`src/rtl/i2s_transmitter.sv`:
```
// Philips I2S master transmitter: derives BCLK/LRCLK from MCLK and serializes stereo pairs MSB-first.
// Build option I2S_TX_UNDERRUN_HOLD_EN: on underrun, replay the last pair instead of sending silence.
module i2s_transmitter #(
    parameter int BIT_DEPTH  = 24,
    parameter int SLOT_WIDTH = 32,
    parameter int BCLK_DIV   = 4
) (
    input  logic                 MCLK,
    input  logic                 RST,
    input  logic [BIT_DEPTH-1:0] TX_LEFT,
    input  logic [BIT_DEPTH-1:0] TX_RIGHT,
    input  logic                 TX_VALID,
    output logic                 TX_READY,
    output logic                 BCLK,
    output logic                 LRCLK,
    output logic                 SDATA,
    output logic                 UNDERRUN
);

    localparam int BW = $clog2(2 * SLOT_WIDTH);
    localparam int DW = (BCLK_DIV > 1) ? $clog2(BCLK_DIV) : 1;

    localparam logic [BW-1:0]        B_LAST     = BW'(2 * SLOT_WIDTH - 1);
    localparam logic [BW-1:0]        SLOT       = BW'(SLOT_WIDTH);
    localparam logic [BW-1:0]        LR_FIRST   = BW'(SLOT_WIDTH - 1);
    localparam logic [BW-1:0]        LR_LAST    = BW'(2 * SLOT_WIDTH - 2);
    localparam logic [BW-1:0]        DEPTH      = BW'(BIT_DEPTH);
    localparam logic [DW-1:0]        DIV_LAST   = DW'(BCLK_DIV - 1);
    localparam logic [BIT_DEPTH-1:0] MSB_MASK   = ~({BIT_DEPTH{1'b1}} >> 1);

    logic [DW-1:0]        div_cnt;
    logic [BW-1:0]        bit_cnt;
    logic [BIT_DEPTH-1:0] buf_left;
    logic [BIT_DEPTH-1:0] buf_right;
    logic [BIT_DEPTH-1:0] frame_left;
    logic [BIT_DEPTH-1:0] frame_right;

    logic                 div_term;
    logic                 bclk_fall;
    logic                 frame_start;
    logic                 accept;
    logic [BW-1:0]        bit_next;
    logic [BW-1:0]        slot_bit;
    logic                 in_right;
    logic [BIT_DEPTH-1:0] next_left;
    logic [BIT_DEPTH-1:0] next_right;
    logic [BIT_DEPTH-1:0] word;
    logic [BIT_DEPTH-1:0] msb_first;
    logic                 next_bit;

    // Handshake: a pair transfers on any MCLK edge where TX_VALID && TX_READY; TX_READY
    // is high exactly while the holding buffer is empty, independent of TX_VALID.
    assign accept      = TX_VALID && TX_READY;
    assign div_term    = (div_cnt == DIV_LAST);
    assign bclk_fall   = div_term && BCLK;
    assign bit_next    = (bit_cnt == B_LAST) ? '0 : bit_cnt + 1'b1;
    assign frame_start = bclk_fall && (bit_next == '0);

    // Frame contents seen by the serializer this cycle, so the left MSB can leave on the frame-start edge.
    always_comb begin
        next_left  = frame_left;
        next_right = frame_right;
        if (frame_start) begin
            if (!TX_READY) begin
                next_left  = buf_left;
                next_right = buf_right;
            end else begin
`ifdef I2S_TX_UNDERRUN_HOLD_EN
                next_left  = frame_left;
                next_right = frame_right;
`else
                next_left  = '0;
                next_right = '0;
`endif
            end
        end
    end

    always_comb begin
        in_right  = (bit_next >= SLOT);
        slot_bit  = in_right ? (bit_next - SLOT) : bit_next;
        word      = in_right ? next_right : next_left;
        msb_first = word << slot_bit;
        next_bit  = (slot_bit < DEPTH) && (|(msb_first & MSB_MASK));
    end

    always_ff @(posedge MCLK) begin
        if (RST) begin
            div_cnt     <= '0;
            bit_cnt     <= B_LAST;
            BCLK        <= 1'b0;
            LRCLK       <= 1'b0;
            SDATA       <= 1'b0;
            UNDERRUN    <= 1'b0;
            TX_READY    <= 1'b1;
            buf_left    <= '0;
            buf_right   <= '0;
            frame_left  <= '0;
            frame_right <= '0;
        end else begin
            UNDERRUN <= 1'b0;

            if (div_term) begin
                div_cnt <= '0;
                BCLK    <= ~BCLK;
            end else begin
                div_cnt <= div_cnt + 1'b1;
            end

            if (bclk_fall) begin
                bit_cnt <= bit_next;
                LRCLK   <= (bit_next >= LR_FIRST) && (bit_next <= LR_LAST);
                SDATA   <= next_bit;
            end

            if (frame_start) begin
                frame_left  <= next_left;
                frame_right <= next_right;
                UNDERRUN    <= TX_READY;
            end

            // A full buffer never accepts, so draining and filling cannot collide.
            if (frame_start && !TX_READY) begin
                TX_READY <= 1'b1;
            end else if (accept) begin
                TX_READY  <= 1'b0;
                buf_left  <= TX_LEFT;
                buf_right <= TX_RIGHT;
            end
        end
    end

endmodule

```
`config.mk`:
```
export PLATFORM = asap7
export DESIGN_NAME = i2s_transmitter
export DESIGN_NICKNAME = d
export VERILOG_FILES = /design/src/rtl/i2s_transmitter.sv
export SDC_FILE = /design/constraint.sdc
export NUM_CORES = 1
export LEC_CHECK = 0
export BUFFER_PORTS_ARGS = -buffer_cell BUFx2_ASAP7_75t_R
export CORE_MARGIN = 1
export CORE_UTILIZATION = 59
export CORNER = BC
export CTS_CLUSTER_DIAMETER = 25
export CTS_CLUSTER_SIZE = 16
export DETAILED_ROUTE_END_ITERATION = 8
export PLACE_DENSITY = 0.81
export REMOVE_ABC_BUFFERS = 1
export SYNTH_ARGS = -nofsm -noshare
export SYNTH_HDL_FRONTEND = slang
export SYNTH_SLANG_ARGS = --single-unit
```
`constraint.sdc`:
```
# times in ps, capacitances in fF
create_clock -name MCLK -period 295 [get_ports MCLK]
set_input_delay 29.5 -clock MCLK [delete_from_list [all_inputs] [get_ports MCLK]]
set_output_delay 29.5 -clock MCLK [all_outputs]
set_load 3 [all_outputs]
```
`asap7_excerpts/config.mk`:
```
# From asap7/config.mk (excerpt)
# A value set with ?= is a default, which the design's own settings replace.
export DONT_USE_CELLS          = *x1p*_ASAP7* *xp*_ASAP7*
export DONT_USE_CELLS          += SDF* ICG*
export IO_PLACER_H             ?= M4
export IO_PLACER_V             ?= M5
export PLACE_DENSITY ?= 0.60
export MIN_ROUTING_LAYER       ?= M2
export MIN_CLK_ROUTING_LAYER   ?= M4
export MAX_ROUTING_LAYER       ?= M7
```
`asap7_excerpts/tech.lef`:
```
# From asap7/lef/asap7_tech_1x_201209.lef (excerpt)
LAYER M1
  TYPE ROUTING ;
  DIRECTION VERTICAL ;
  PITCH 0.036 ;
  WIDTH 0.018 ;
END M1
LAYER M2
  TYPE ROUTING ;
  DIRECTION HORIZONTAL ;
  WIDTH 0.018 ;
  PITCH 0.045 0.036 ;
END M2
LAYER M3
  TYPE ROUTING ;
  DIRECTION VERTICAL ;
  PITCH 0.036 ;
  WIDTH 0.018 ;
END M3
LAYER M4
  TYPE ROUTING ;
  DIRECTION HORIZONTAL ;
  PITCH 0.048 ;
  WIDTH 0.024 ;
END M4
LAYER M5
  TYPE ROUTING ;
  DIRECTION VERTICAL ;
  PITCH 0.048 ;
  WIDTH 0.024 ;
END M5
LAYER M6
  TYPE ROUTING ;
  DIRECTION HORIZONTAL ;
  PITCH 0.064 ;
  WIDTH 0.032 ;
END M6
LAYER M7
  TYPE ROUTING ;
  DIRECTION VERTICAL ;
  PITCH 0.064 ;
  WIDTH 0.032 ;
  TYPE ROUTING ;
  DIRECTION VERTICAL ;
END M7
# From asap7/lef/asap7sc7p5t_28_R_1x_220121a.lef (excerpt)
SITE asap7sc7p5t
  CLASS CORE ;
  SIZE 0.054 BY 0.270 ;
END asap7sc7p5t
```
`asap7_excerpts/setRC.tcl`:
```
# From asap7/setRC.tcl (excerpt)
# kohm/um and fF/um, for estimates until the routed wires are extracted.
set_layer_rc -layer M2 -resistance 4.62311E-02 -capacitance 1.84542E-01
set_layer_rc -layer M3 -resistance 3.63251E-02 -capacitance 1.53955E-01
set_layer_rc -layer M4 -resistance 2.03083E-02 -capacitance 1.89434E-01
set_layer_rc -layer M5 -resistance 1.93005E-02 -capacitance 1.71593E-01
set_layer_rc -layer M6 -resistance 1.18619E-02 -capacitance 1.76146E-01
set_layer_rc -layer M7 -resistance 1.25311E-02 -capacitance 1.47030E-01
set_wire_rc -signal -resistance 3.23151E-02 -capacitance 1.73323E-01
set_wire_rc -clock -resistance 5.13971E-02 -capacitance 1.44549E-01
```
`asap7_excerpts/cells.lib`:
```
/* An excerpt, not the whole library; the values are those that the flow read. It holds, for a
   selection of cell families, the type with the most instances after synthesis (run 1). Some cells
   of the worst setup path after synthesis (run 1) are included. Delay tables are given for some
   arcs of that path, cut to the rows and columns near its slews and loads. Further tables are
   examples, with their first few index points only. All files have the units and conditions of the
   first. Other cells, attributes and tables are omitted. */
/* asap7/lib/NLDM/asap7sc7p5t_AO_RVT_FF_nldm_211120.lib.gz */
library (asap7sc7p5t_AO_RVT_FF_nldm_211120) {
  delay_model : table_lookup;
  capacitive_load_unit (1,ff);
  leakage_power_unit : "1pW";
  time_unit : "1ps";
  voltage_unit : "1V";
  input_threshold_pct_fall : 50;
  input_threshold_pct_rise : 50;
  nom_temperature : 0;
  nom_voltage : 0.77;
  output_threshold_pct_fall : 50;
  output_threshold_pct_rise : 50;
  slew_lower_threshold_pct_fall : 10;
  slew_lower_threshold_pct_rise : 10;
  slew_upper_threshold_pct_fall : 90;
  slew_upper_threshold_pct_rise : 90;
  operating_conditions (PVT_0P77V_0C) {
    process : 1;
    temperature : 0;
    voltage : 0.77;
  }
  lu_table_template (delay_template_7x7_x1) {
    variable_1 : input_net_transition;
    variable_2 : total_output_net_capacitance;
  }
  cell (AO211x2_ASAP7_75t_R) {
    area : 0.23328;
    pin (Y) {
      direction : output;
      function : "(A1 * A2) + (B) + (C)";
      timing () {
        related_pin : "A1";
        timing_sense : positive_unate;
        timing_type : combinational;
        cell_rise (delay_template_7x7_x1) {
          index_1 ("10, 20, 40");
          index_2 ("1.44, 2.88");
          values ( \
            "21.9543, 24.679", \
            "24.9326, 27.627", \
            "30.0757, 32.8025" \
          );
        }
      }
    }
    pin (A1) {
      direction : input;
      capacitance : 0.99904;
    }
    pin (A2) {
      direction : input;
      capacitance : 0.946684;
    }
    pin (B) {
      direction : input;
      capacitance : 0.903784;
    }
    pin (C) {
      direction : input;
      capacitance : 0.944065;
    }
  }
}
/* asap7/lib/NLDM/asap7sc7p5t_INVBUF_RVT_FF_nldm_220122.lib.gz */
library (asap7sc7p5t_INVBUF_RVT_FF_nldm_211120) {
  lu_table_template (delay_template_7x7_x1) {
    variable_1 : input_net_transition;
    variable_2 : total_output_net_capacitance;
  }
  cell (BUFx6f_ASAP7_75t_R) {
    area : 0.1458;
    pin (Y) {
      direction : output;
      function : "A";
      timing () {
        related_pin : "A";
        timing_sense : positive_unate;
        timing_type : combinational;
        cell_fall (delay_template_7x7_x1) {
          index_1 ("10, 20, 40");
          index_2 ("2.88, 5.76, 11.52");
          values ( \
            "13.3651, 14.9841, 17.745", \
            "16.4406, 18.0847, 20.795", \
            "20.8547, 22.59, 25.426" \
          );
        }
      }
    }
    pin (A) {
      direction : input;
      capacitance : 1.33316;
    }
  }
}
/* asap7/lib/NLDM/asap7sc7p5t_OA_RVT_FF_nldm_211120.lib.gz */
library (asap7sc7p5t_OA_RVT_FF_nldm_211120) {
  lu_table_template (delay_template_7x7_x1) {
    variable_1 : input_net_transition;
    variable_2 : total_output_net_capacitance;
  }
  cell (OA211x2_ASAP7_75t_R) {
    area : 0.11664;
    leakage_power () {
      value : 109.87;
    }
    pin (Y) {
      direction : output;
      function : "(A1 * B * C) + (A2 * B * C)";
    }
    pin (A1) {
      direction : input;
      capacitance : 0.541166;
    }
    pin (A2) {
      direction : input;
      capacitance : 0.570419;
    }
    pin (B) {
      direction : input;
      capacitance : 0.437017;
    }
    pin (C) {
      direction : input;
      capacitance : 0.447261;
    }
  }
  cell (OA31x2_ASAP7_75t_R) {
    area : 0.2187;
    pin (Y) {
      direction : output;
      function : "(A1 * B1) + (A2 * B1) + (A3 * B1)";
      timing () {
        related_pin : "A2";
        timing_sense : positive_unate;
        timing_type : combinational;
        cell_rise (delay_template_7x7_x1) {
          index_1 ("5, 10");
          index_2 ("1.44, 2.88");
          values ( \
            "19.4808, 22.2113", \
            "20.7572, 23.5001" \
          );
        }
      }
    }
    pin (A1) {
      direction : input;
      capacitance : 0.976859;
    }
    pin (A2) {
      direction : input;
      capacitance : 0.981166;
    }
    pin (A3) {
      direction : input;
      capacitance : 1.15869;
    }
    pin (B1) {
      direction : input;
      capacitance : 0.556164;
    }
  }
}
/* asap7/lib/NLDM/asap7sc7p5t_SIMPLE_RVT_FF_nldm_211120.lib.gz */
library (asap7sc7p5t_SIMPLE_RVT_FF_nldm_250407) {
  lu_table_template (delay_template_7x7) {
    variable_1 : input_net_transition;
    variable_2 : total_output_net_capacitance;
  }
  cell (NAND2x1_ASAP7_75t_R) {
    area : 0.08748;
    cell_leakage_power : 73.0228;
    leakage_power () {
      value : 73.0228;
    }
    pin (Y) {
      direction : output;
      function : "(!A) + (!B)";
    }
    pin (A) {
      direction : input;
      capacitance : 1.07898;
    }
    pin (B) {
      direction : input;
      capacitance : 1.08055;
    }
  }
  cell (NAND3x1_ASAP7_75t_R) {
    area : 0.16038;
    pin (Y) {
      direction : output;
      function : "(!A) + (!B) + (!C)";
      timing () {
        related_pin : "B";
        timing_sense : negative_unate;
        timing_type : combinational;
        cell_rise (delay_template_7x7) {
          index_1 ("20, 40");
          index_2 ("0.72, 1.44");
          values ( \
            "13.9325, 16.2046", \
            "18.5257, 21.4435" \
          );
        }
      }
    }
    pin (A) {
      direction : input;
      capacitance : 1.42068;
    }
    pin (B) {
      direction : input;
      capacitance : 1.38196;
    }
    pin (C) {
      direction : input;
      capacitance : 1.33341;
    }
  }
  cell (OR5x1_ASAP7_75t_R) {
    area : 0.11664;
    pin (Y) {
      direction : output;
      function : "(A) + (B) + (C) + (D) + (E)";
      timing () {
        related_pin : "D";
        timing_sense : positive_unate;
        timing_type : combinational;
        cell_fall (delay_template_7x7) {
          index_1 ("5, 10, 20");
          index_2 ("2.88, 5.76, 11.52");
          values ( \
            "39.3472, 47.8413, 62.5728", \
            "40.2692, 48.7728, 63.4906", \
            "41.9195, 50.4247, 65.15" \
          );
        }
      }
      timing () {
        related_pin : "E";
        timing_sense : positive_unate;
        timing_type : combinational;
        cell_fall (delay_template_7x7) {
          index_1 ("10, 20, 40");
          index_2 ("0.72, 1.44, 2.88");
          values ( \
            "32.3439, 35.5111, 40.6736", \
            "33.7983, 36.968, 42.1233", \
            "36.176, 39.3605, 44.5211" \
          );
        }
      }
    }
    pin (A) {
      direction : input;
      capacitance : 0.56734;
    }
    pin (B) {
      direction : input;
      capacitance : 0.522478;
    }
    pin (C) {
      direction : input;
      capacitance : 0.520474;
    }
    pin (D) {
      direction : input;
      capacitance : 0.52088;
    }
    pin (E) {
      direction : input;
      capacitance : 0.561649;
    }
  }
}
/* asap7/lib/NLDM/asap7sc7p5t_SEQ_RVT_FF_nldm_220123.lib */
library (asap7sc7p5t_SEQ_RVT_FF_nldm_220123) {
  lu_table_template (delay_template_7x7) {
    variable_1 : input_net_transition;
    variable_2 : total_output_net_capacitance;
  }
  power_lut_template (passive_power_template_7x1) {
    variable_1 : input_transition_time;
  }
  cell (DFFHQNx1_ASAP7_75t_R) {
    area : 0.2916;
    leakage_power () {
      value : 150.698;
    }
    pin (QN) {
      direction : output;
      function : "IQN";
      timing () {
        related_pin : "CLK";
        timing_sense : non_unate;
        timing_type : rising_edge;
        cell_fall (delay_template_7x7) {
          index_1 ("5, 10, 20");
          index_2 ("0.72, 1.44");
          values ( \
            "32.221, 35.789", \
            "33.746, 37.3171", \
            "36.461, 40.0331" \
          );
        }
      }
    }
    pin (CLK) {
      direction : input;
      capacitance : 0.52201;
      internal_power () {
        when : "(!D * !QN)";
        fall_power (passive_power_template_7x1) {
          index_1 ("5, 10");
          values ( \
            "0.729938, 0.724046" \
          );
        }
      }
    }
    pin (D) {
      direction : input;
      capacitance : 0.62135;
    }
    ff (IQN,IQNN) {
      clocked_on : "CLK";
      next_state : "!D";
    }
  }
}
```
* Cells and area after synthesis (run 1), for the excerpt's cell types
** Cells by type
- DFFHQNx1 :: count 109, area 31.784 um^2
- NAND2x1 :: count 61, area 5.336 um^2
- OA211x2 :: count 53, area 6.182 um^2
- OA31x2 :: count 3, area 0.656 um^2
- NAND3x1 :: count 3, area 0.481 um^2
- BUFx6f :: count 3, area 0.437 um^2
- OR5x1 :: count 3, area 0.350 um^2
- AO211x2 :: count 1, area 0.233 um^2
- types not in the excerpt (24) :: count 304, area 28.154 um^2
- all cells :: count 540, area 73.614 um^2

* Cell delays on the worst setup path before layout (run 1)
No wires, ideal clock.
** Start of the path
- Kind :: register -> register
- Launch clock arrival :: 0.0 ps
** Arc by arc
- DFFHQNx1 :: timing arc CLK -> QN, edges rise -> fall, input slew 0.0 ps, fanout 1, load capacitance 1.33 fF, arc delay 33.7 ps
- BUFx6f :: timing arc A -> Y, edges fall -> fall, input slew 16.7 ps, fanout 6, load capacitance 5.39 fF, arc delay 16.8 ps
- OR5x1 :: timing arc D -> Y, edges fall -> fall, input slew 8.2 ps, fanout 4, load capacitance 3.40 fF, arc delay 41.5 ps
- BUFx6f :: timing arc A -> Y, edges fall -> fall, input slew 25.2 ps, fanout 10, load capacitance 8.62 fF, arc delay 20.6 ps
- OR5x1 :: timing arc E -> Y, edges fall -> fall, input slew 11.2 ps, fanout 2, load capacitance 2.43 fF, arc delay 39.2 ps
- NAND3x1 :: timing arc B -> Y, edges fall -> rise, input slew 20.3 ps, fanout 1, load capacitance 0.98 fF, arc delay 14.8 ps
- AO211x2 :: timing arc A1 -> Y, edges rise -> rise, input slew 17.2 ps, fanout 1, load capacitance 1.16 fF, arc delay 23.6 ps
- OA31x2 :: timing arc A3 -> Y, edges rise -> rise, input slew 8.8 ps, fanout 1, load capacitance 0.62 fF, arc delay 17.8 ps
- AO22x2 :: timing arc A2 -> Y, edges rise -> rise, input slew 7.4 ps, fanout 1, load capacitance 0.97 fF, arc delay 16.7 ps
- OA31x2 :: timing arc A2 -> Y, edges rise -> rise, input slew 7.7 ps, fanout 1, load capacitance 0.62 fF, arc delay 18.6 ps
** At the end point
- Arrival :: 243.4 ps
- Required time :: 279.8 ps
- Setup slack :: 36.5 ps

==> results of run 1 <==
-- how the worst max path moves through the flow --
stage / cells past startpoint / slack (ps) / to / start
after global routing: 8 / 16 / SDATA / bit_cnt[4]
after CTS: 8 / 27 / SDATA / div_cnt[0]
final: 8 / 24 / SDATA / bit_cnt[4]
after global placement: 8 / 28 / SDATA / bit_cnt[4]
after detailed placement: 8 / 25 / SDATA / div_cnt[0]
after floorplan: 3 / -177 / buf_left[0] / TX_READY
-- routing by layer --
layer / part of all wire (%) / global-route usage [%]
M4: 7.0 / 2.23
M5: 4.0 / 4.19
M2: 40 / 22.7
M6: 0 / 0
M7: 0 / 0
M3: 49 / 19.2
-- kinds of logic after synthesis --
group           count (synthesis)  synth area share (%)
compound gates                164                  25.1
simple gates                  189                  23.7
xor+xnor                        7                  1.53
flops                         109                  43.2
buf+inv                        71                  6.50
-- layout by cell type (no fill, tap or decap) --
| cell | synthesis | final |
|---|---|---|
| BUFx6f | 3 | 4 |
| AOI221x1 | 1 | 1 |
| BUFx24 | 0 | 1 |
| DFFHQNx1 | 109 | 109 |
| INVx1 | 23 | 23 |
| NAND3x1 | 3 | 3 |
| AOI21x1 | 21 | 21 |
| NOR2x1 | 38 | 38 |
| OR3x1 | 35 | 35 |
| OR4x1 | 29 | 29 |
| NAND2x2 | 0 | 1 |
| XOR2x2 | 2 | 2 |
| NOR2x2 | 1 | 1 |
| AOI211x1 | 1 | 1 |
| OR2x2 | 4 | 4 |
| BUFx4 | 0 | 9 |
| NOR3x1 | 1 | 1 |
| INVx3 | 0 | 2 |
| OA31x2 | 3 | 3 |
| AO21x1 | 25 | 25 |
| BUFx2 | 43 | 104 |
| OA21x2 | 41 | 41 |
| BUFx12 | 0 | 1 |
| BUFx4f | 1 | 1 |
| OAI22x1 | 1 | 1 |
| OAI21x1 | 15 | 15 |
| XNOR2x2 | 5 | 5 |
| OA33x2 | 1 | 1 |
| AND4x1 | 5 | 5 |
| NAND2x1 | 61 | 60 |
| OA211x2 | 53 | 53 |
| AND3x1 | 2 | 2 |
| OR5x1 | 3 | 3 |
| AND2x2 | 7 | 7 |
| AO211x2 | 1 | 1 |
| BUFx3 | 1 | 17 |
| AO22x2 | 1 | 1 |
-- cell usage after synthesis --
| cell type | count |
|---|---|
| OA21x2 | 41 |
| AOI211x1 | 1 |
| NOR3x1 | 1 |
| OR2x2 | 4 |
| OAI22x1 | 1 |
| AND3x1 | 2 |
| AOI21x1 | 21 |
| OR5x1 | 3 |
| INVx1 | 23 |
| BUFx4f | 1 |
| OR4x1 | 29 |
| NAND2x1 | 61 |
| AOI221x1 | 1 |
| BUFx3 | 1 |
| AO22x2 | 1 |
| BUFx2 | 43 |
| OA211x2 | 53 |
| XOR2x2 | 2 |
| OAI21x1 | 15 |
| DFFHQNx1 | 109 |
| XNOR2x2 | 5 |
| OA33x2 | 1 |
| OA31x2 | 3 |
| NAND3x1 | 3 |
| BUFx6f | 3 |
| NOR2x1 | 38 |
| NOR2x2 | 1 |
| AND2x2 | 7 |
| AO211x2 | 1 |
| OR3x1 | 35 |
| AO21x1 | 25 |
| AND4x1 | 5 |
-- power groups by stage --
| stage | combinational [mW] | clock [mW] | sequential [mW] |
|---|---|---|---|
| after floorplan | 0.100 | 0 | 0.619 |
| after global placement | 0.121 | 0 | 0.622 |
| after detailed placement | 0.122 | 0 | 0.622 |
| after CTS | 0.137 | 0.339 | 0.600 |
| after global routing | 0.143 | 0.354 | 0.601 |
| final | 0.137 | 0.336 | 0.600 |
-- worst max-delay path: stages (launching register included) --
cell	delay (ps)
DFFHQNx1	41
OR5x1	21
BUFx6f	27
NOR2x2	51
OA21x2	35
AND2x2	16
OA33x2	29
AOI211x1	13
OA31x2	20
-- through the flow --
step | cell area, um^2 | instances
final | 83.8 | 713
after global routing | 83.8 | 713
after CTS | 83.8 | 713
after detailed placement | 78.4 | 650
after global placement | 78.4 | 650
after floorplan | 69.8 | 492
-- final cells by class --
cell class | instances | area [um^2] | share of cell area [%]
flip-flops and latches | 109 | 31.8 | 37.9
multi-input cells | 360 | 37.1 | 44.3
repair buffers | 124 | 9.58 | 11.4
inverters | 23 | 1.01 | 1.20
clock buffers | 13 | 1.78 | 2.12
well taps | 82 | 2.39 | 2.85
clock inverters | 2 | 0.146 | 0.174
-- flip-flops by register name (all words and copies together), names as in the netlist --
signal,cells
LRCLK,1
buf_right,24
SDATA,1
TX_READY,1
div_cnt,2
BCLK,1
buf_left,24
frame_left,24
frame_right,24
UNDERRUN,1
bit_cnt,6
-- timing repair --
item                                   4_1_cts  5_1_grt
hold buffers                                48        0
endpoints found under the hold margin       48        0
setup buffers                                0        0
==> results.tsv, run 1 <==
stage	metric	value	unit
sta	min_period	271	ps
power	cellLeakagePower	53.7	nW
yosys	synth_top_area_share	43.2	%
sta	setup_viol	0	
power	seqPwrFrac	55.9	%
grt	grt_pass1_wl	2.25	mm
route	drc_errors	0	
power	power_frac_comb	12.7	%
clock_network	numCtsBuffers	9	
route	wl_per_cell	1.90	um
sta	tightest_slew	172	ps
sta	fin_skew	3.24	ps
yosys	syn_inst	540	
clock_network	cts_resized	0	
sta	final_hold_viol_count	0	
clock_network	clock-sinks	109	
hold_path	hold_depth	3	
route	vias	5165	
power	swShare	24.5	%
power	internal_power	0.810	mW
sta	slew_headroom	46.2	%
worst_setup_path	critPathArrivalTime	313	ps
final_layout	drive_above_1_share	41.0	%
clock_network	cts_root_buf	BUFx4	
floorplanning	placementRows	41	
route	wl_m2	545	um
final_layout	area_growth	13.8	%
hold_path	hold_end	buf_right[20]	
run	maxCapViolCount	0	
route	wl_m4	95	um
yosys	synth_warnings	1	
power	powerDensity	12800	nW/um^2
sta	slew_viol_final	0	
route	wirelength	1.36	mm
power	peakVddDrop	7.38	mV
power	clockPowerShare	31.3	%
hold_path	hp-class	input port to flip-flop	
route	ant_nets	0	
clock_network	cts_max_level	3	
grt	grt-ovfl-total	0	
outcome	outcome	complete, no violations	
yosys	netlist_top_cells_area	DFFHQNx1, OA211x2, NAND2x1	
floorplanning	dieHeight	13.2	um
grt	grt_use_total	9.84	%
yosys	ys_seq_elements	109	
hold_path	hp-start	TX_RIGHT[20]	
worst_setup_path	r2r-end	SDATA	
floorplanning	start_util	59.8	%
placed_design	gp_congestion	0.577	
sta	fin_setup_tns	0	ps
worst_setup_path	rr_startpoint	bit_cnt[4]	
final_layout	diodes	0	
worst_setup_path	crit_type	flip-flop to flip-flop	
sta	max_freq	3690	MHz
floorplanning	die-area	173	um^2
route	vias_per_cell	7.24	
yosys	ys_seq_area_share	43.2	%
clock_network	clkSlewWorstSetupHoldPaths	23	ps
power	power	1.07	mW
sta	timing.hold.ws	8.46	ps
floorplanning	ios	56	
final_layout	nNetsFinal	678	
worst_setup_path	ff2ff_setup_slack	24	ps
sta	setup_slack	24.3	ps
placed_design	dp_hpwl	943	um
yosys	syn_area_per_cell	0.136	um^2
floorplanning	die_w	13.2	um
power	power_switching	0.263	mW
clock_network	cts_tree	done	
worst_setup_path	r2r_cells	8	
grt	grt_max_degree	56	
worst_setup_path	worstSetupStartpointType	flip-flop	
yosys	synthesis.area	73.6	um^2
grt	first_global_vias	4877	
yosys	yosysTopAreaCell	DFFHQNx1	
placed_design	pre_cts_slack	24.8	ps
sta	rsz0062_at_grt	false	
yosys	ys_types	32	
placed_design	numPortBuffers	55	
final_layout	fillers	649	
clock_network	clk_latency	50	ps
route	first_iter_violations	143	
worst_setup_path	path_max_fanout	40	
sta	fin_crit_sh	91.7	%
final_layout	final_core_util	68.0	%
clock_network	clockBufferDepth	2	
route	m3_length	661	um
route	first_pass_iters	4	
worst_setup_path	critPathCaptureType	flip-flop	
floorplanning	core_area	123	um^2
worst_setup_path	crit_required	338	ps
No activity file was read; power rests on OpenSTA's default activity.
==> inputs of run 2 (changes only) <==
--- a/config.mk
+++ b/config.mk
@@ -15,4 +15,5 @@
 export PLACE_DENSITY = 0.81
 export REMOVE_ABC_BUFFERS = 1
+export SETUP_SLACK_MARGIN = 50.0
 export SYNTH_ARGS = -nofsm -noshare
 export SYNTH_HDL_FRONTEND = slang
==> constraint.sdc (replaced) <==
# times in ps, capacitances in fF
create_clock -name MCLK -period 295 [get_ports MCLK]
set_input_delay 29.5 -clock MCLK [delete_from_list [all_inputs] [get_ports MCLK]]
set_output_delay 29.5 -clock MCLK [all_outputs]
set_load 2 [all_outputs]
==> run 2 against run 1 <==
Maximum frequency increased by 8.5%. Global-route usage increased by 0.62 points. Critical path depth unchanged. Power increased by 0.72%. Combinational power increased by 6%. Non-clock buffer count increased by 21. Highest routed layer unchanged.
==> results.tsv, run 2 (synthesized netlist as in run 1, its figures left out) <==
stage	metric	value	unit
power	cellLeakagePower	57.7	nW
floorplanning	ios	56	
clock_network	clock-sinks	109	
sta	timing.hold.ws	8.77	ps
final_layout	diodes	0	
power	power_frac_comb	13.4	%
floorplanning	die-area	173	um^2
route	first_iter_violations	176	
sta	max_freq	4010	MHz
worst_setup_path	ff2ff_setup_slack	45	ps
final_layout	layout_common_cells	DFFHQNx1, BUFx2, NAND2x1	
hold_path	hold_depth	3	
sta	slew_viol_final	0	
final_layout	nNetsFinal	701	
worst_setup_path	rr_startpoint	bit_cnt[4]	
route	first_pass_iters	4	
grt	grt_use_total	10.5	%
power	swShare	24.6	%
floorplanning	core_area	123	um^2
clock_network	clk_latency	51	ps
clock_network	numCtsBuffers	9	
power	clockPowerShare	31.2	%
worst_setup_path	r2r_cells	8	
outcome	outcome	complete, no violations	
route	wl_per_cell	1.98	um
final_layout	final_core_util	70.1	%
placed_design	dp_hpwl	943	um
route	drc_errors	0	
worst_setup_path	critPathCaptureType	flip-flop	
sta	tightest_slew	171	ps
clock_network	clockBufferDepth	2	
worst_setup_path	crit_type	flip-flop to flip-flop	
grt	grt_max_degree	56	
sta	min_period	250	ps
grt	first_global_vias	5069	
sta	setup_viol	0	
worst_setup_path	path_max_fanout	7	
route	ant_nets	0	
final_layout	fillers	637	
sta	final_hold_viol_count	0	
hold_path	hp-start	TX_RIGHT[20]	
power	power	1.08	mW
clock_network	cts_tree	done	
worst_setup_path	crit_required	338	ps
hold_path	hold_end	buf_right[20]	
floorplanning	start_util	59.8	%
final_layout	area_growth	17.3	%
sta	fin_crit_sh	84.6	%
placed_design	numPortBuffers	55	
run	maxCapViolCount	0	
final_layout	layout_commonest_cell	DFFHQNx1	
power	peakVddDrop	8.14	mV
worst_setup_path	r2r-end	SDATA	
hold_path	hp-class	input port to flip-flop	
route	vias_per_cell	7.27	
placed_design	gp_congestion	0.577	
floorplanning	dieHeight	13.2	um
final_layout	drive_above_1_share	43.0	%
sta	fin_skew	4.10	ps
clock_network	cts_max_level	3	
grt	grt-ovfl-total	0	
clock_network	clkSlewWorstSetupHoldPaths	22	ps
route	wirelength	1.46	mm
sta	slew_headroom	46.4	%
power	seqPwrFrac	55.4	%
sta	rsz0062_at_grt	true	
worst_setup_path	critPathArrivalTime	292	ps
floorplanning	die_w	13.2	um
power	internal_power	0.815	mW
clock_network	cts_root_buf	BUFx4	
floorplanning	placementRows	41	
power	powerDensity	12500	nW/um^2
route	vias	5349	
power	power_switching	0.266	mW
grt	grt_pass1_wl	2.37	mm
worst_setup_path	worstSetupStartpointType	flip-flop	
## run 2: cell type report
class | count | area (um^2) | share of cell area [%]
Multi-Input combinational cell | 362 | 37.5 | 43.4
Sequential cell | 109 | 31.8 | 36.8
Timing Repair Buffer | 145 | 11.8 | 13.6
Tap cell | 82 | 2.39 | 2.77
Clock buffer | 13 | 1.78 | 2.06
Inverter | 23 | 1.01 | 1.16
Clock inverter | 2 | 0.146 | 0.169
## run 2: what timing repair did
item                       in CTS  in global routing
setup endpoints to repair       1                 14
hold buffers                   48                  0
pin swaps                      12                  5
hold endpoints to repair       48                  0
setup buffers                  17                  1
gates cloned                    4                  1
gates resized for setup         6                  2
## run 2: power by group through the flow
stage          clock network (mW)  logic (mW)  registers [mW]
6_report                    0.337       0.145           0.599
3_5_place_dp                    0       0.122           0.622
3_3_place_gp                    0       0.120           0.622
5_1_grt                     0.354       0.151           0.600
2_1_floorplan                   0      0.0997           0.619
4_1_cts                     0.339       0.144           0.599
## run 2: worst max-delay path, stage by stage (launching register included)
cell and delay, ps:
DFFHQNx1 41, OR5x1 46, BUFx10 24, OR2x6 21
OR3x1 21, OA211x2 26, OA33x2 26, AOI211x1 12
OA31x2 21
## run 2: layer usage
| layer | wire (um) | global-route usage [%] | vias up |
|---|---|---|---|
| M1 | - | - | 2119 |
| M2 | 556 | 23.9 | 2873 |
| M3 | 726 | 20.8 | 309 |
| M4 | 117 | 2.34 | 48 |
| M5 | 54 | 4.22 | 0 |
| M6 | 0 | 0 | 0 |
| M7 | 0 | 0 | - |
## run 2: worst max path at each step
stage                           from          end  slack [ps]  cells past startpoint
after floorplan             TX_READY  buf_left[0]        -172                      3
after global placement    bit_cnt[4]        SDATA          28                      8
after detailed placement  div_cnt[0]        SDATA          25                      8
after CTS                 bit_cnt[0]        SDATA          49                      8
after global routing      bit_cnt[4]        SDATA          41                      9
final                     bit_cnt[4]        SDATA          45                      8
## run 2: through the flow
| stage | area, um^2 | instances | setup TNS [ps] | setup WS (ps) |
|---|---|---|---|---|
| 3_5_place_dp | 78.4 | 650 | 0 | 24.8 |
| 6_report | 86.4 | 736 | 0 | 45.5 |
| 5_1_grt | 86.4 | 736 | 0 | 41.4 |
| 4_1_cts | 86.0 | 734 | 0 | 48.9 |
| 3_3_place_gp | 78.4 | 650 | 0 | 27.7 |
| 2_1_floorplan | 69.8 | 492 | -9265 | -172 |
==> inputs of run 3 (changes only) <==
- ABC_AREA: default -> 1
- CORE_UTILIZATION: 59 -> 54
- PLACE_DENSITY: 0.81 -> 0.78
- clock period: 295 -> 200 ps (I/O delays scaled with it)
==> run 3 against run 2 <==
The run now ends with negative setup slack unresolved. Area after synthesis increased by 9.4%. Via count is 20% higher. Design area rose by 31%. Power is 88% higher. Maximum frequency is 7.5% higher. Combinational power rose to 3.8 times the previous value. Critical endpoint unchanged.
==> results.tsv, run 3 <==
stage	metric	value	unit
final_layout	drive_above_1_share	54.6	%
final_layout	fin_area	113	um^2
grt	grt-ovfl-total	0	
power	power	2.04	mW
route	wl_per_cell	1.97	um
sta	final_hold_viol_count	0	
route	first_pass_iters	4	
clock_network	clockBufferDepth	2	
grt	grt_pass1_wl	2.97	mm
worst_setup_path	crit_type	flip-flop to flip-flop	
worst_setup_path	worstSetupStartpointType	flip-flop	
floorplanning	placementRows	44	
grt	grt_use_total	11.7	%
sta	fin_skew	4.23	ps
placed_design	numPortBuffers	55	
yosys	synth_top_area_share	39.5	%
final_layout	area_growth	40.7	%
final_layout	nNetsFinal	913	
final_layout	layout_common_cells	BUFx2, DFFHQNx1, BUFx3	
worst_setup_path	crit_chain	NOR2x2 -> NAND2x2 -> BUFx3 -> OAI21x1 -> NAND2x2 -> BUFx6f -> AOI21x1 -> OAI21x1 -> AOI21x1 -> OAI21x1 -> NOR2x1 -> OAI21x1 -> AOI21x1	
yosys	netlist_top_cells_area	DFFHQNx1, AOI21x1, NAND2x1	
worst_setup_path	slowest_delay	48	ps
sta	max_freq	4310	MHz
route	vias_per_cell	6.70	
final_layout	diodes	0	
power	seqPwrFrac	44.2	%
final_layout	layout_commonest_cell	BUFx2	
grt	first_global_vias	6248	
yosys	ys_seq_elements	109	
floorplanning	die-area	202	um^2
power	clockPowerShare	28.6	%
power	powerDensity	18000	nW/um^2
sta	rsz0062_at_grt	true	
run	maxCapViolCount	0	
clock_network	clock-sinks	109	
final_layout	regArea	31.8	um^2
route	wirelength	1.88	mm
floorplanning	dieHeight	14.2	um
clock_network	clkSlewWorstSetupHoldPaths	24	ps
worst_setup_path	path_max_fanout	12	
route	ant_nets	0	
floorplanning	ios	56	
sta	slew_headroom	85.8	%
yosys	ys_async_sr_fraction	0	%
placed_design	pre_cts_slack	-28.9	ps
worst_setup_path	critPathCaptureType	flip-flop	
worst_setup_path	crit_slowest_cell	DFFHQNx1	
power	power_switching	0.607	mW
clock_network	clk_latency	52	ps
final_layout	fillers	591	
yosys	synth_common_cells	DFFHQNx1, NAND2x1, NOR2x1	
clock_network	numCtsBuffers	9	
floorplanning	core_area	144	um^2
sta	fin_crit_sh	116	%
clock_network	cts_root_buf	BUFx4	
power	internal_power	1.43	mW
placed_design	dp_hpwl	1.15	mm
outcome	outcome	complete, but fails checks	
sta	slew_viol_final	0	
clock_network	cts_tree	done	
yosys	synth_warnings	1	
worst_setup_path	cpMostUsedCell	OAI21x1	
yosys	ys_types	31	
power	swShare	29.8	%
hold_path	hp-class	input port to flip-flop	
placed_design	dpl-instance-area	93.1	um^2
worst_setup_path	critPathArrivalTime	283	ps
sta	min_period	232	ps
yosys	ys_seq_area_share	39.5	%
worst_setup_path	ff2ff_setup_slack	-32	ps
yosys	yosysMostFrequentCell	DFFHQNx1	
worst_setup_path	crit_family	compound AO/OA/AOI/OAI gates	
yosys	syn_inst	598	
floorplanning	die_w	14.2	um
route	first_iter_violations	59	
yosys	yosysTopAreaCell	DFFHQNx1	
power	cellLeakagePower	83.1	nW
placed_design	gp_congestion	0.596	
sta	fin_setup_tns	-32.8	ps
clock_network	cts_max_level	3	
route	vias	6401	
power	peakVddDrop	5.84	mV
yosys	syn_area_per_cell	0.135	um^2
outcome	violations	negative setup slack	
grt	grt_max_degree	26	
route	drc_errors	0	
power	power_frac_comb	27.1	%
floorplanning	start_util	55.8	%
sta	tightest_slew	45.5	ps
sta	setup_viol	2	
worst_setup_path	critPathBufInv	2	
yosys	synthesis.area	80.5	um^2
yosys	synthFlopType	DFFHQNx1	
sta	setup_slack	-32.1	ps
final_layout	multiInputGateArea	47.5	um^2
worst_setup_path	crit_required	251	ps
==> run 3: metal layers <==
metal	routed length, um	vias to the layer above	GRT usage, %
M7	0	-	0
M6	0	0	0
M5	48	0	2.55
M4	181	50	3.49
M3	990	339	25.0
M2	658	3482	25.4
M1	-	2530	-
==> run 3: cells by family (layout without fill, tap and decap cells) <==
group | count (synthesis) | count (layout) | share of synthesized area (%)
AO/OA/AOI/OAI | 199 | 199 | 28.2
buffers and inverters | 77 | 345 | 6.79
flip-flops | 109 | 109 | 39.5
AND/OR/NAND/NOR | 209 | 210 | 24.7
XOR/XNOR | 4 | 4 | 0.797
==> run 3: worst min-delay path, stage by stage <==
cell and delay, ps:
BUFx2 17, BUFx3 25, AOI21x1 8
==> run 3: cell type report <==
class / instances / area share [%]
Timing Repair Buffer: 292 / 24.1
Tap cell: 88 / 2.26
Multi-Input combinational cell: 413 / 41.9
Inverter: 37 / 1.60
Sequential cell: 109 / 28.0
Clock buffer: 14 / 1.92
Clock inverter: 2 / 0.180
==> run 3: path summary, 6_finish.rpt <==
check | from | endpoint | depth (start not counted)
max | bit_cnt[0] | SDATA | 13
max reg2reg | bit_cnt[0] | SDATA | 13
min | RST | frame_left[15] | 3
min reg2reg | frame_left[10] | frame_left[10] | 3
==> run 3: power by group through the flow <==
stage                     clock network (mW)  logic [mW]  registers [mW]
after floorplan                            0       0.281           0.926
after global placement                     0       0.391           0.922
after detailed placement                   0       0.394           0.922
after CTS                              0.583       0.519           0.899
after global routing                   0.605       0.571           0.903
final                                  0.582       0.553           0.900
==> run 3: what timing repair did <==
action / 4_1_cts / 5_1_grt
resized for setup: 107 / 37
setup buffers: 20 / 9
pin swaps: 35 / 31
hold buffers: 96 / 0
cloned: 12 / 1
setup endpoints to repair: 108 / 108
hold endpoints to repair: 48 / 0
==> run 3: per-stage QoR <==
step | hold slack, ps | utilization (%) | instances
floorplan | 14.7 | - | 558
global placement | 42.4 | 64.5 | 801
detailed placement | 42.5 | 64.5 | 801
CTS | 2.21 | 76.5 | 945
global route | 4.12 | 78.5 | 955
finish | 7.05 | 78.5 | 955
